--- src/rtl/spi_frame_receiver_if.sv ---
`default_nettype none
// ============================================================================
// Module      : spi_frame_receiver_if
// Description : Bundles the SPI pins and the frame-receiver outputs.
//               master : drives the SPI pins (sck, sdi, cs_n) and observes
//                        the displayed frame and the done/error pulses.
//               slave  : the receiver itself.
//               matrix : 32 words x 16 bits, word 0 first.
// Revision    : 1.0 - initial release
// ============================================================================
interface spi_frame_receiver_if;
    logic        sck;
    logic        sdi;
    logic        cs_n;
    logic [15:0] matrix [31:0];
    logic        frame_done;
    logic        frame_err;

    modport master (
        output sck, sdi, cs_n,
        input  matrix, frame_done, frame_err
    );

    modport slave (
        input  sck, sdi, cs_n,
        output matrix, frame_done, frame_err
    );
endinterface
`default_nettype wire

--- src/rtl/spi_frame_receiver.sv ---
`default_nettype none
// ============================================================================
// Module      : spi_frame_receiver
// Description : Receives a 512-bit SPI (mode 0, MSB first) frame into a
//               staging buffer and copies it to the displayed matrix in a
//               single cycle once all 512 bits have arrived.
// Ports       : clk    - system clock (all logic on posedge)
//               reset  - synchronous active-high reset
//               bus    - slave modport: sck/sdi/cs_n in,
//                        matrix/frame_done/frame_err out
// Revision    : 1.0 - initial release
// ============================================================================
module spi_frame_receiver #(
    parameter int SYNC_STAGES = 2
) (
    input  wire logic            clk,
    input  wire logic            reset,
    spi_frame_receiver_if.slave  bus
);

    typedef enum logic [1:0] {
        ST_IDLE = 2'd0,
        ST_RECV = 2'd1,
        ST_HOLD = 2'd2
    } state_t;

    localparam logic [1:0] c_FLUSH = 2'(SYNC_STAGES);

    // Synchronizer chains; the last stage is the synchronized value.
    logic [SYNC_STAGES-1:0] sck_sync_q, sck_sync_d;
    logic [SYNC_STAGES-1:0] sdi_sync_q, sdi_sync_d;
    logic [SYNC_STAGES-1:0] cs_sync_q,  cs_sync_d;
    logic                   sck_prev_q, sck_prev_d;

    // Counts cycles after reset until the chains hold real input samples.
    logic [1:0]  flush_q, flush_d;
    // Set once cs_n has been seen high after reset; a cs_n that was already
    // low through reset therefore cannot open a transfer.
    logic        armed_q, armed_d;

    state_t      state_q, state_d;
    logic [8:0]  bit_cnt_q, bit_cnt_d;
    logic [7:0]  shift_q, shift_d;
    logic [15:0] staging_q [31:0];
    logic [15:0] staging_d [31:0];
    logic [15:0] matrix_q  [31:0];
    logic [15:0] matrix_d  [31:0];
    logic        copy_q, copy_d;
    logic        done_q, done_d;
    logic        err_q, err_d;

    logic        w_sck_s;
    logic        w_sdi_s;
    logic        w_cs_s;
    logic        w_sck_rise;
    logic [7:0]  w_new_byte;
    logic [5:0]  w_byte_idx;
    logic [4:0]  w_word_idx;

    assign w_sck_s    = sck_sync_q[SYNC_STAGES-1];
    assign w_sdi_s    = sdi_sync_q[SYNC_STAGES-1];
    assign w_cs_s     = cs_sync_q[SYNC_STAGES-1];
    assign w_sck_rise = w_sck_s & ~sck_prev_q;
    assign w_new_byte = {shift_q[6:0], w_sdi_s};
    assign w_byte_idx = bit_cnt_q[8:3];
    assign w_word_idx = w_byte_idx[5:1];

    always_comb begin
        sck_sync_d = {sck_sync_q[SYNC_STAGES-2:0], bus.sck};
        sdi_sync_d = {sdi_sync_q[SYNC_STAGES-2:0], bus.sdi};
        cs_sync_d  = {cs_sync_q[SYNC_STAGES-2:0],  bus.cs_n};
        sck_prev_d = w_sck_s;
        flush_d    = (flush_q != c_FLUSH) ? flush_q + 2'd1 : flush_q;
        armed_d    = armed_q | ((flush_q == c_FLUSH) & w_cs_s);

        state_d    = state_q;
        bit_cnt_d  = bit_cnt_q;
        shift_d    = shift_q;
        staging_d  = staging_q;
        matrix_d   = matrix_q;
        copy_d     = 1'b0;
        done_d     = 1'b0;
        err_d      = 1'b0;

        // Copy happens the cycle after the last byte lands in staging, so the
        // new frame and frame_done appear together two cycles after the
        // final edge detect.
        if (copy_q) begin
            matrix_d = staging_q;
            done_d   = 1'b1;
        end

        case (state_q)
            ST_IDLE: begin
                if (armed_q && !w_cs_s) begin
                    state_d   = ST_RECV;
                    bit_cnt_d = 9'd0;
                end
            end
            ST_RECV: begin
                // cs_n release takes priority over a coincident sck edge.
                if (w_cs_s) begin
                    err_d     = 1'b1;
                    bit_cnt_d = 9'd0;
                    state_d   = ST_IDLE;
                end else if (w_sck_rise) begin
                    shift_d   = w_new_byte;
                    bit_cnt_d = bit_cnt_q + 9'd1;
                    if (bit_cnt_q[2:0] == 3'b111) begin
                        if (w_byte_idx[0]) begin
                            staging_d[w_word_idx][7:0]  = w_new_byte;
                        end else begin
                            staging_d[w_word_idx][15:8] = w_new_byte;
                        end
                    end
                    if (bit_cnt_q == 9'd511) begin
                        copy_d  = 1'b1;
                        state_d = ST_HOLD;
                    end
                end
            end
            ST_HOLD: begin
                if (w_cs_s) begin
                    state_d = ST_IDLE;
                end
            end
            default: begin
                state_d = ST_IDLE;
            end
        endcase
    end

    always_ff @(posedge clk) begin
        if (reset) begin
            sck_sync_q <= '0;
            sdi_sync_q <= '0;
            cs_sync_q  <= '1;
            sck_prev_q <= 1'b0;
            flush_q    <= 2'd0;
            armed_q    <= 1'b0;
            state_q    <= ST_IDLE;
            bit_cnt_q  <= 9'd0;
            shift_q    <= 8'd0;
            staging_q  <= '{default: 16'h0000};
            matrix_q   <= '{default: 16'h0000};
            copy_q     <= 1'b0;
            done_q     <= 1'b0;
            err_q      <= 1'b0;
        end else begin
            sck_sync_q <= sck_sync_d;
            sdi_sync_q <= sdi_sync_d;
            cs_sync_q  <= cs_sync_d;
            sck_prev_q <= sck_prev_d;
            flush_q    <= flush_d;
            armed_q    <= armed_d;
            state_q    <= state_d;
            bit_cnt_q  <= bit_cnt_d;
            shift_q    <= shift_d;
            staging_q  <= staging_d;
            matrix_q   <= matrix_d;
            copy_q     <= copy_d;
            done_q     <= done_d;
            err_q      <= err_d;
        end
    end

    assign bus.matrix     = matrix_q;
    assign bus.frame_done = done_q;
    assign bus.frame_err  = err_q;

endmodule
`default_nettype wire

--- src/flat_wrapper.sv ---
// flat-port wrapper written by rule: the top's interface ports become plain ports
module spi_frame_receiver_flat 
#(
    parameter int SYNC_STAGES = 2
)
  (clk, reset, bus_sck, bus_sdi, bus_cs_n, bus_matrix, bus_frame_done, bus_frame_err);
  spi_frame_receiver_if bus_i ();
  input  wire logic clk;
  input  wire logic reset;
  input wire logic [$bits(bus_i.sck)-1:0] bus_sck;
  input wire logic [$bits(bus_i.sdi)-1:0] bus_sdi;
  input wire logic [$bits(bus_i.cs_n)-1:0] bus_cs_n;
  output wire logic [$bits(bus_i.matrix)-1:0] bus_matrix;
  output wire logic [$bits(bus_i.frame_done)-1:0] bus_frame_done;
  output wire logic [$bits(bus_i.frame_err)-1:0] bus_frame_err;
  assign bus_i.sck = bus_sck;
  assign bus_i.sdi = bus_sdi;
  assign bus_i.cs_n = bus_cs_n;
  assign bus_matrix = {>>{bus_i.matrix}};
  assign bus_frame_done = bus_i.frame_done;
  assign bus_frame_err = bus_i.frame_err;
  spi_frame_receiver #(.SYNC_STAGES(SYNC_STAGES)) u_core (.clk(clk), .reset(reset), .bus(bus_i));
endmodule
--- config.mk ---
export PLATFORM = asap7
export DESIGN_NAME = spi_frame_receiver_flat
export DESIGN_NICKNAME = d
export VERILOG_FILES = /design/src/rtl/spi_frame_receiver_if.sv /design/src/rtl/spi_frame_receiver.sv /design/src/flat_wrapper.sv
export SDC_FILE = /design/constraint.sdc
export NUM_CORES = 2
export LEC_CHECK = 0
export BUFFER_PORTS_ARGS = -buffer_cell BUFx2_ASAP7_75t_R
export CELL_PAD_IN_SITES_DETAIL_PLACEMENT = 2
export CELL_PAD_IN_SITES_GLOBAL_PLACEMENT = 2
export CORE_ASPECT_RATIO = 0.8
export CORE_MARGIN = 2
export CORE_UTILIZATION = 42
export CORNER = BC
export CTS_CLUSTER_SIZE = 28
export DETAILED_ROUTE_END_ITERATION = 8
export HOLD_SLACK_MARGIN = 15.0
export PLACE_DENSITY = 0.86
export RECOVER_POWER = 50
export SKIP_CTS_REPAIR_TIMING = 1
export SLEW_MARGIN = 0
export SYNTH_ARGS = -nofsm -noshare
export SYNTH_HDL_FRONTEND = slang
export SYNTH_SLANG_ARGS = --single-unit
--- constraint.sdc ---
# times in ps, capacitances in fF
create_clock -name clk -period 630 [get_ports clk]
set_clock_uncertainty 10 [all_clocks]
set_input_delay 126 -clock clk [delete_from_list [all_inputs] [get_ports clk]]
set_output_delay 126 -clock clk [all_outputs]
set_load 5 [all_outputs]
--- asap7_excerpts/config.mk ---
# Some lines of asap7/config.mk
# The design's config.mk overrides what is set with ?=.
export DONT_USE_CELLS          = *x1p*_ASAP7* *xp*_ASAP7*
export DONT_USE_CELLS          += SDF* ICG*
export PLACE_DENSITY ?= 0.60
export MIN_ROUTING_LAYER       ?= M2
export MIN_CLK_ROUTING_LAYER   ?= M4
export MAX_ROUTING_LAYER       ?= M7
--- asap7_excerpts/tech.lef ---
# Some lines of asap7/lef/asap7_tech_1x_201209.lef
LAYER M1
  TYPE ROUTING ;
  DIRECTION VERTICAL ;
  PITCH 0.036 ;
  WIDTH 0.018 ;
END M1
LAYER M2
  TYPE ROUTING ;
  DIRECTION HORIZONTAL ;
  WIDTH 0.018 ;
  PITCH 0.045 0.036 ;
END M2
LAYER M3
  TYPE ROUTING ;
  DIRECTION VERTICAL ;
  PITCH 0.036 ;
  WIDTH 0.018 ;
END M3
LAYER M4
  TYPE ROUTING ;
  DIRECTION HORIZONTAL ;
  PITCH 0.048 ;
  WIDTH 0.024 ;
END M4
LAYER M5
  TYPE ROUTING ;
  DIRECTION VERTICAL ;
  PITCH 0.048 ;
  WIDTH 0.024 ;
END M5
LAYER M6
  TYPE ROUTING ;
  DIRECTION HORIZONTAL ;
  PITCH 0.064 ;
  WIDTH 0.032 ;
END M6
LAYER M7
  TYPE ROUTING ;
  DIRECTION VERTICAL ;
  PITCH 0.064 ;
  WIDTH 0.032 ;
  TYPE ROUTING ;
  DIRECTION VERTICAL ;
END M7
# Some lines of asap7/lef/asap7sc7p5t_28_R_1x_220121a.lef
SITE asap7sc7p5t
  CLASS CORE ;
  SIZE 0.054 BY 0.270 ;
END asap7sc7p5t
--- asap7_excerpts/setRC.tcl ---
# Some lines of asap7/setRC.tcl
# kohm/um and fF/um, for estimates until the routed wires are extracted.
set_layer_rc -layer M2 -resistance 4.62311E-02 -capacitance 1.84542E-01
set_layer_rc -layer M3 -resistance 3.63251E-02 -capacitance 1.53955E-01
set_layer_rc -layer M4 -resistance 2.03083E-02 -capacitance 1.89434E-01
set_layer_rc -layer M5 -resistance 1.93005E-02 -capacitance 1.71593E-01
set_layer_rc -layer M6 -resistance 1.18619E-02 -capacitance 1.76146E-01
set_layer_rc -layer M7 -resistance 1.25311E-02 -capacitance 1.47030E-01
set_wire_rc -signal -resistance 3.23151E-02 -capacitance 1.73323E-01
set_wire_rc -clock -resistance 5.13971E-02 -capacitance 1.44549E-01
--- asap7_excerpts/cells.lib ---
/* An excerpt, not the whole library; the values are those that the flow read. It holds, for a
   selection of cell families, the type with the most instances after synthesis. Some cells of the
   worst setup path after layout are included. Delay tables are given for some arcs of that path,
   cut to the rows and columns near its slews and loads. Of an arc's conditions, only those that set
   its delay on the path are kept. The other tables are samples, cut to their first index points.
   Units and nominal conditions, the same in each file, are given once. Other cells, attributes and
   tables are omitted. */
/* asap7/lib/NLDM/asap7sc7p5t_INVBUF_RVT_FF_nldm_220122.lib.gz */
library (asap7sc7p5t_INVBUF_RVT_FF_nldm_211120) {
  delay_model : table_lookup;
  capacitive_load_unit (1,ff);
  leakage_power_unit : "1pW";
  time_unit : "1ps";
  voltage_unit : "1V";
  nom_temperature : 0;
  nom_voltage : 0.77;
  operating_conditions (PVT_0P77V_0C) {
    process : 1;
    temperature : 0;
    voltage : 0.77;
  }
  lu_table_template (delay_template_7x7_x1) {
    variable_1 : input_net_transition;
    variable_2 : total_output_net_capacitance;
  }
  cell (BUFx3_ASAP7_75t_R) {
    area : 0.08748;
    pin (Y) {
      direction : output;
      function : "A";
      timing () {
        related_pin : "A";
        timing_sense : positive_unate;
        timing_type : combinational;
        cell_fall (delay_template_7x7_x1) {
          index_1 ("160, 320");
          index_2 ("46.08, 92.16");
          values ( \
            "74.5096, 110.114", \
            "88.8578, 124.479" \
          );
        }
      }
    }
    pin (A) {
      direction : input;
      capacitance : 0.693513;
      rise_capacitance : 0.693366;
      fall_capacitance : 0.693513;
    }
  }
  cell (BUFx6f_ASAP7_75t_R) {
    area : 0.1458;
    pin (Y) {
      direction : output;
      function : "A";
      timing () {
        related_pin : "A";
        timing_sense : positive_unate;
        timing_type : combinational;
        cell_fall (delay_template_7x7_x1) {
          index_1 ("160, 320");
          index_2 ("92.16, 184.32");
          values ( \
            "74.0139, 110.301", \
            "87.9994, 124.265" \
          );
        }
      }
    }
    pin (A) {
      direction : input;
      capacitance : 1.33316;
      rise_capacitance : 1.33316;
      fall_capacitance : 1.32962;
    }
  }
  cell (BUFx8_ASAP7_75t_R) {
    area : 0.17496;
    pin (Y) {
      direction : output;
      function : "A";
      timing () {
        related_pin : "A";
        timing_sense : positive_unate;
        timing_type : combinational;
        cell_fall (delay_template_7x7_x1) {
          index_1 ("5, 10, 20");
          index_2 ("46.08, 92.16");
          values ( \
            "32.523, 46.5829", \
            "34.1545, 48.2305", \
            "37.6486, 51.6486" \
          );
        }
      }
    }
    pin (A) {
      direction : input;
      capacitance : 0.938203;
      rise_capacitance : 0.938203;
      fall_capacitance : 0.937541;
    }
  }
  cell (INVx1_ASAP7_75t_R) {
    area : 0.04374;
    leakage_power () {
      value : 32.6162;
    }
    pin (Y) {
      direction : output;
      function : "!A";
    }
    pin (A) {
      direction : input;
      capacitance : 0.683716;
      rise_capacitance : 0.683678;
      fall_capacitance : 0.683716;
    }
  }
}
/* asap7/lib/NLDM/asap7sc7p5t_OA_RVT_FF_nldm_211120.lib.gz */
library (asap7sc7p5t_OA_RVT_FF_nldm_211120) {
  lu_table_template (delay_template_7x7_x1) {
    variable_1 : input_net_transition;
    variable_2 : total_output_net_capacitance;
  }
  cell (OAI21x1_ASAP7_75t_R) {
    area : 0.11664;
    pin (Y) {
      direction : output;
      function : "(!A1 * !A2) + (!B)";
      timing () {
        related_pin : "B";
        timing_sense : negative_unate;
        timing_type : combinational;
        when : "(!A1 * A2)";
        cell_rise (delay_template_7x7_x1) {
          index_1 ("10, 20, 40");
          index_2 ("0.72, 1.44, 2.88");
          values ( \
            "5.77036, 7.0775, 9.24196", \
            "7.50921, 9.28714, 12.1151", \
            "9.86958, 12.2873, 16.1448" \
          );
        }
      }
    }
    pin (A1) {
      direction : input;
      capacitance : 1.23921;
      rise_capacitance : 1.23921;
      fall_capacitance : 1.22492;
    }
    pin (A2) {
      direction : input;
      capacitance : 1.07892;
      rise_capacitance : 1.07761;
      fall_capacitance : 1.07892;
    }
    pin (B) {
      direction : input;
      capacitance : 1.37889;
      rise_capacitance : 1.37827;
      fall_capacitance : 1.37889;
    }
  }
}
/* asap7/lib/NLDM/asap7sc7p5t_SIMPLE_RVT_FF_nldm_211120.lib.gz */
library (asap7sc7p5t_SIMPLE_RVT_FF_nldm_250407) {
  lu_table_template (delay_template_7x7) {
    variable_1 : input_net_transition;
    variable_2 : total_output_net_capacitance;
  }
  cell (NAND2x1_ASAP7_75t_R) {
    area : 0.08748;
    cell_leakage_power : 73.0228;
    leakage_power () {
      value : 73.0228;
    }
    pin (Y) {
      direction : output;
      function : "(!A) + (!B)";
    }
    pin (A) {
      direction : input;
      capacitance : 1.07898;
      rise_capacitance : 1.07898;
      fall_capacitance : 1.04531;
    }
    pin (B) {
      direction : input;
      capacitance : 1.08055;
      rise_capacitance : 1.07894;
      fall_capacitance : 1.08055;
    }
  }
  cell (OR3x1_ASAP7_75t_R) {
    area : 0.08748;
    pin (Y) {
      direction : output;
      function : "(A) + (B) + (C)";
      timing () {
        related_pin : "B";
        timing_sense : positive_unate;
        timing_type : combinational;
        cell_fall (delay_template_7x7) {
          index_1 ("80, 160, 320");
          index_2 ("0.72, 1.44, 2.88");
          values ( \
            "31.447, 34.216, 38.7115", \
            "40.3625, 43.3191, 47.9924", \
            "54.7927, 58.0733, 63.2417" \
          );
        }
      }
    }
    pin (A) {
      direction : input;
      capacitance : 0.653695;
      rise_capacitance : 0.653695;
      fall_capacitance : 0.652467;
    }
    pin (B) {
      direction : input;
      capacitance : 0.613187;
      rise_capacitance : 0.60146;
      fall_capacitance : 0.613187;
    }
    pin (C) {
      direction : input;
      capacitance : 0.646268;
      rise_capacitance : 0.633163;
      fall_capacitance : 0.646268;
    }
  }
}
/* asap7/lib/NLDM/asap7sc7p5t_SEQ_RVT_FF_nldm_220123.lib */
library (asap7sc7p5t_SEQ_RVT_FF_nldm_220123) {
  power_lut_template (passive_power_template_7x1) {
    variable_1 : input_transition_time;
  }
  cell (DFFHQNx1_ASAP7_75t_R) {
    area : 0.2916;
    leakage_power () {
      value : 150.698;
    }
    pin (QN) {
      direction : output;
      function : "IQN";
    }
    pin (CLK) {
      direction : input;
      capacitance : 0.52201;
      rise_capacitance : 0.517449;
      fall_capacitance : 0.52201;
      internal_power () {
        when : "(!D * !QN)";
        fall_power (passive_power_template_7x1) {
          index_1 ("5, 10, 20");
          values ( \
            "0.729938, 0.724046, 0.718802" \
          );
        }
      }
    }
    pin (D) {
      direction : input;
      capacitance : 0.62135;
      rise_capacitance : 0.62135;
      fall_capacitance : 0.619256;
    }
    ff (IQN,IQNN) {
      clocked_on : "CLK";
      next_state : "!D";
    }
  }
}
The excerpt's cells in the synthesized netlist:

Cells by type
* DFFHQNx1: number 1055, area 307.638 µm²
* INVx1: number 1044, area 45.665 µm²
* NAND2x1: number 550, area 48.114 µm²
* OAI21x1: number 226, area 26.361 µm²
* OR3x1: number 172, area 15.047 µm²
* BUFx3: number 43, area 3.762 µm²
* BUFx6f: number 8, area 1.166 µm²
* other types (25): number 1731, area 182.206 µm²
* all cells: number 4829, area 629.958 µm²

Cell delays on the worst setup path of the routed design:

Loads are pin plus wire capacitance. Wire resistance can move a delay away from a plain table lookup.

* kind: input to register
* input arrival: 126.0 ps

Arc by arc
* BUFx8: arc A->Y, transitions fall->fall, input wire delay 0.1 ps, input slew 0.3 ps, fanout 53, load 84.05 fF, cell delay 24.1 ps, output arrival 150.2 ps
* BUFx6f: arc A->Y, transitions fall->fall, input wire delay 63.0 ps, input slew 200.3 ps, fanout 127, load 121.30 fF, cell delay 55.5 ps, output arrival 268.6 ps
* BUFx3: arc A->Y, transitions fall->fall, input wire delay 97.7 ps, input slew 313.0 ps, fanout 80, load 66.67 fF, cell delay 79.4 ps, output arrival 445.7 ps
* OR3x1: arc B->Y, transitions fall->fall, input wire delay 52.1 ps, input slew 200.5 ps, fanout 1, load 1.68 fF, cell delay 47.8 ps, output arrival 545.6 ps
* OAI21x1: arc B->Y, transitions fall->rise, input wire delay 0.2 ps, input slew 16.8 ps, fanout 1, load 0.70 fF, cell delay 6.9 ps, output arrival 552.7 ps

* arrival: 552.7 ps
* data required time: 676.2 ps
* slack: 123.4 ps

==> out/qor.yml <==
ir_worst_vdd_v: 0.00423
fp.dieArea_um2: 1830
intPower_mw: 3.81
p_per_area_nw_per_um2: 7070
relSlewSlack_pct: -59.3
fmax_mhz: 1970
wl_per_cell_um: 3.14
p_sw_share_pct: 20.7
synth_xor_area_share_pct: 0.102
cp_max_fo: 127
hpwlAfterDp_mm: 11.7
rsz0062_at_grt: "no"
synth-simple-area-share_pct: 19.4
ys_seq_area_share_pct: 48.8
ys_warn_count: 1
clk_latency_ps: 74
setup-violations-final: 0
htreeDepth: 2
synth_cell_types: 32
dr_wl_m4_mm: 1.08
drive_above_1_share_pct: 26.0
outcome: "finished with violations"
rr_worst_depth: 2
critical_path_class: "in -> reg"
final_cell_mix: "DFFHQNx1, INVx1, NAND2x1"
wl_mm: 17.0
syn_nets: 4834
fin_setup_tns_ps: 0
synth_area_um2: 630
syn-mean-instance-area_um2: 0.130
regToRegStartpoint: "u_core.copy_q$_SDFF_PP0_"
hold_depth: 1
boundaryPins: 519
drc: 0
reg2reg_to: "u_core.bus.matrix[451]$_SDFFE_PP0P_"
io_buffers: 518
hold_path_class: "reg -> reg"
m2_length_mm: 6.87
core_area_um2: 1480
grt_pass1_vias: 39700
top_layer_used: "M5"
startpoint_type: "primary input"
wl_m3_mm: 8.51
layout_commonest_cell: "DFFHQNx1"
period_share_pct: 80.4
grt_pass1_wl_mm: 24.4
violations: "capacitance limit, slew limit"
comb_power_share_pct: 1.6
hold_viol_final: 0
worst_slack_ps: 123
end_kind: "register"
cts_buffers: 52
hold_end: "u_core.sck_sync_q[1]$_SDFF_PP0_"
period_minus_slack_ps: 507
tightest_slew_ps: 510
min_from: "u_core.sck_sync_q[0]$_SDFF_PP0_"
clk_path_buf_depth: 3
n_fill_cell: 9119
detail-route-antenna-nets: 0
power_frac_seq_pct: 52.6
switching_power_mw: 0.992
path_clk_slew_ps: 14
drt_iter0_drc: 1203
synthAdderAreaFrac_pct: 0
maxSlewViolCount: 241
grt.overflow.total: 0
synth_seq_cells: 1055
dr.pass1.iters: 4
die_h_um: 38.6
area_growth_pct: 7.76
crit_required_ps: 676
place_ws_ps: 168
cts_root_buffer: "BUFx16f"
clkSinkCount: 1055
max-cap-violations: 3
n_antenna_cell: 0
die_w_um: 47.3
cts_tree: "built"
synth_comb_area_leader: "compound AO/OA/AOI/OAI gates"
crit_arrival_ps: 553
power_leakage_nw: 442
num_rows: 127
grt.total_usage_pct: 10.7
rrSetupSlack_ps: 129
grt_max_degree: 135
routed-via-count: 41700
start_util_pct: 42.5
syn_inst: 4829
p_clk_share_pct: 45.8
fin_nets: 5058
gp_congestion: 0.559
viasPerCell: 7.71
synth_compound_area_share_pct: 19.8
==> metrics by stage <==
step	hold slack (ps)	area, um^2	power [mW]	util, %	std cells
2_1_floorplan	20.4	630	2.69	-	4829
3_3_place_gp	21.6	652	2.69	44.0	5317
3_5_place_dp	21.2	652	2.69	44.0	5317
4_1_cts	18.4	680	4.82	45.9	5410
5_1_grt	22.4	679	4.88	45.8	5410
6_report	19.2	679	4.80	45.8	5410
==> synthesized netlist by cell type (all sizes together) <==
cell | count | area (um^2)
AND4 | 25 | 2.55
OA21 | 107 | 10.9
OR5 | 3 | 0.350
AOI21 | 2 | 0.233
OAI21 | 226 | 26.4
NOR2 | 77 | 6.85
NOR3 | 171 | 27.6
INV | 1044 | 45.7
XNOR2 | 2 | 0.321
NAND2 | 550 | 48.1
BUF | 385 | 29.5
OA211 | 524 | 61.1
XOR2 | 2 | 0.321
AO32 | 1 | 0.117
AO21 | 292 | 25.6
OR4 | 29 | 2.97
AND5 | 29 | 7.06
AND3 | 111 | 9.71
OR3 | 173 | 15.1
DFFHQN | 1055 | 308
AND2 | 16 | 1.40
OR2 | 4 | 0.350
AOI211 | 1 | 0.175
==> registers in the layout, indices dropped and copies added, names as in the netlist <==
name                   flops
u_core.sdi_sync_q          2
u_core.sck_sync_q          2
u_core.state_q             2
u_core.staging_q         512
u_core.flush_q             2
u_core.cs_sync_q           2
u_core.bus.frame_done      1
u_core.armed_q             1
u_core.bus.matrix        512
u_core.sck_prev_q          1
u_core.copy_q              1
u_core.bus.frame_err       1
u_core.bit_cnt_q           9
u_core.shift_q             7
==> worst max-delay path by stage <==
| stage | start | end | slack, ps | depth (start not counted) |
|---|---|---|---|---|
| 2_1_floorplan | reset | u_core.staging_q[253]$_SDFFE_PP0P_ | 342 | 7 |
| 3_3_place_gp | reset | u_core.state_q[1]$_SDFFE_PP0P_ | 169 | 6 |
| 3_5_place_dp | reset | u_core.state_q[1]$_SDFFE_PP0P_ | 168 | 6 |
| 4_1_cts | reset | u_core.state_q[1]$_SDFFE_PP0P_ | 255 | 6 |
| 5_1_grt | u_core.copy_q$_SDFF_PP0_ | u_core.bus.matrix[167]$_SDFFE_PP0P_ | 119 | 2 |
| 6_report | reset | u_core.staging_q[508]$_SDFFE_PP0P_ | 123 | 5 |
==> per-layer routing <==
layer,track usage [%],up-vias
M1,-,15900
M2,24.4,23700
M3,22.9,1669
M4,2.48,452
M5,1.81,0
M6,0,0
M7,0,-
==> area by class of cell <==
class                      instances  area (um^2)  share of cell area [%]
sequential                      1055          308                    45.3
clock buffer                      76         26.6                    3.92
inverter                        1044         45.7                    6.73
timing repair buffer             555         41.3                    6.09
tap                              318         9.27                    1.37
multi-input combinational       2345          246                    36.3
clock inverter                    17         2.03                   0.299
==> logic make-up (layout without fill, tap and decap cells) <==
group	count (synthesis)	in the layout
XOR/XNOR	4	4
AND/OR/NAND/NOR	1188	1188
buffers and inverters	1429	1692
AO/OA/AOI/OAI	1153	1153
flip-flops	1055	1055
==> critical path: stages <==
cell     delay, ps
BUFx8           24
BUFx6f          55
BUFx3           79
OR3x1           48
OAI21x1          7
==> power groups by stage <==
stage | clock (mW) | combinational (mW) | sequential [mW]
after floorplan | 0 | 0.0736 | 2.62
after global placement | 0 | 0.0751 | 2.62
after detailed placement | 0 | 0.0757 | 2.62
after CTS | 2.21 | 0.0758 | 2.53
after global routing | 2.28 | 0.0779 | 2.52
final | 2.20 | 0.0750 | 2.53
Power figures use the tool's default switching activity.
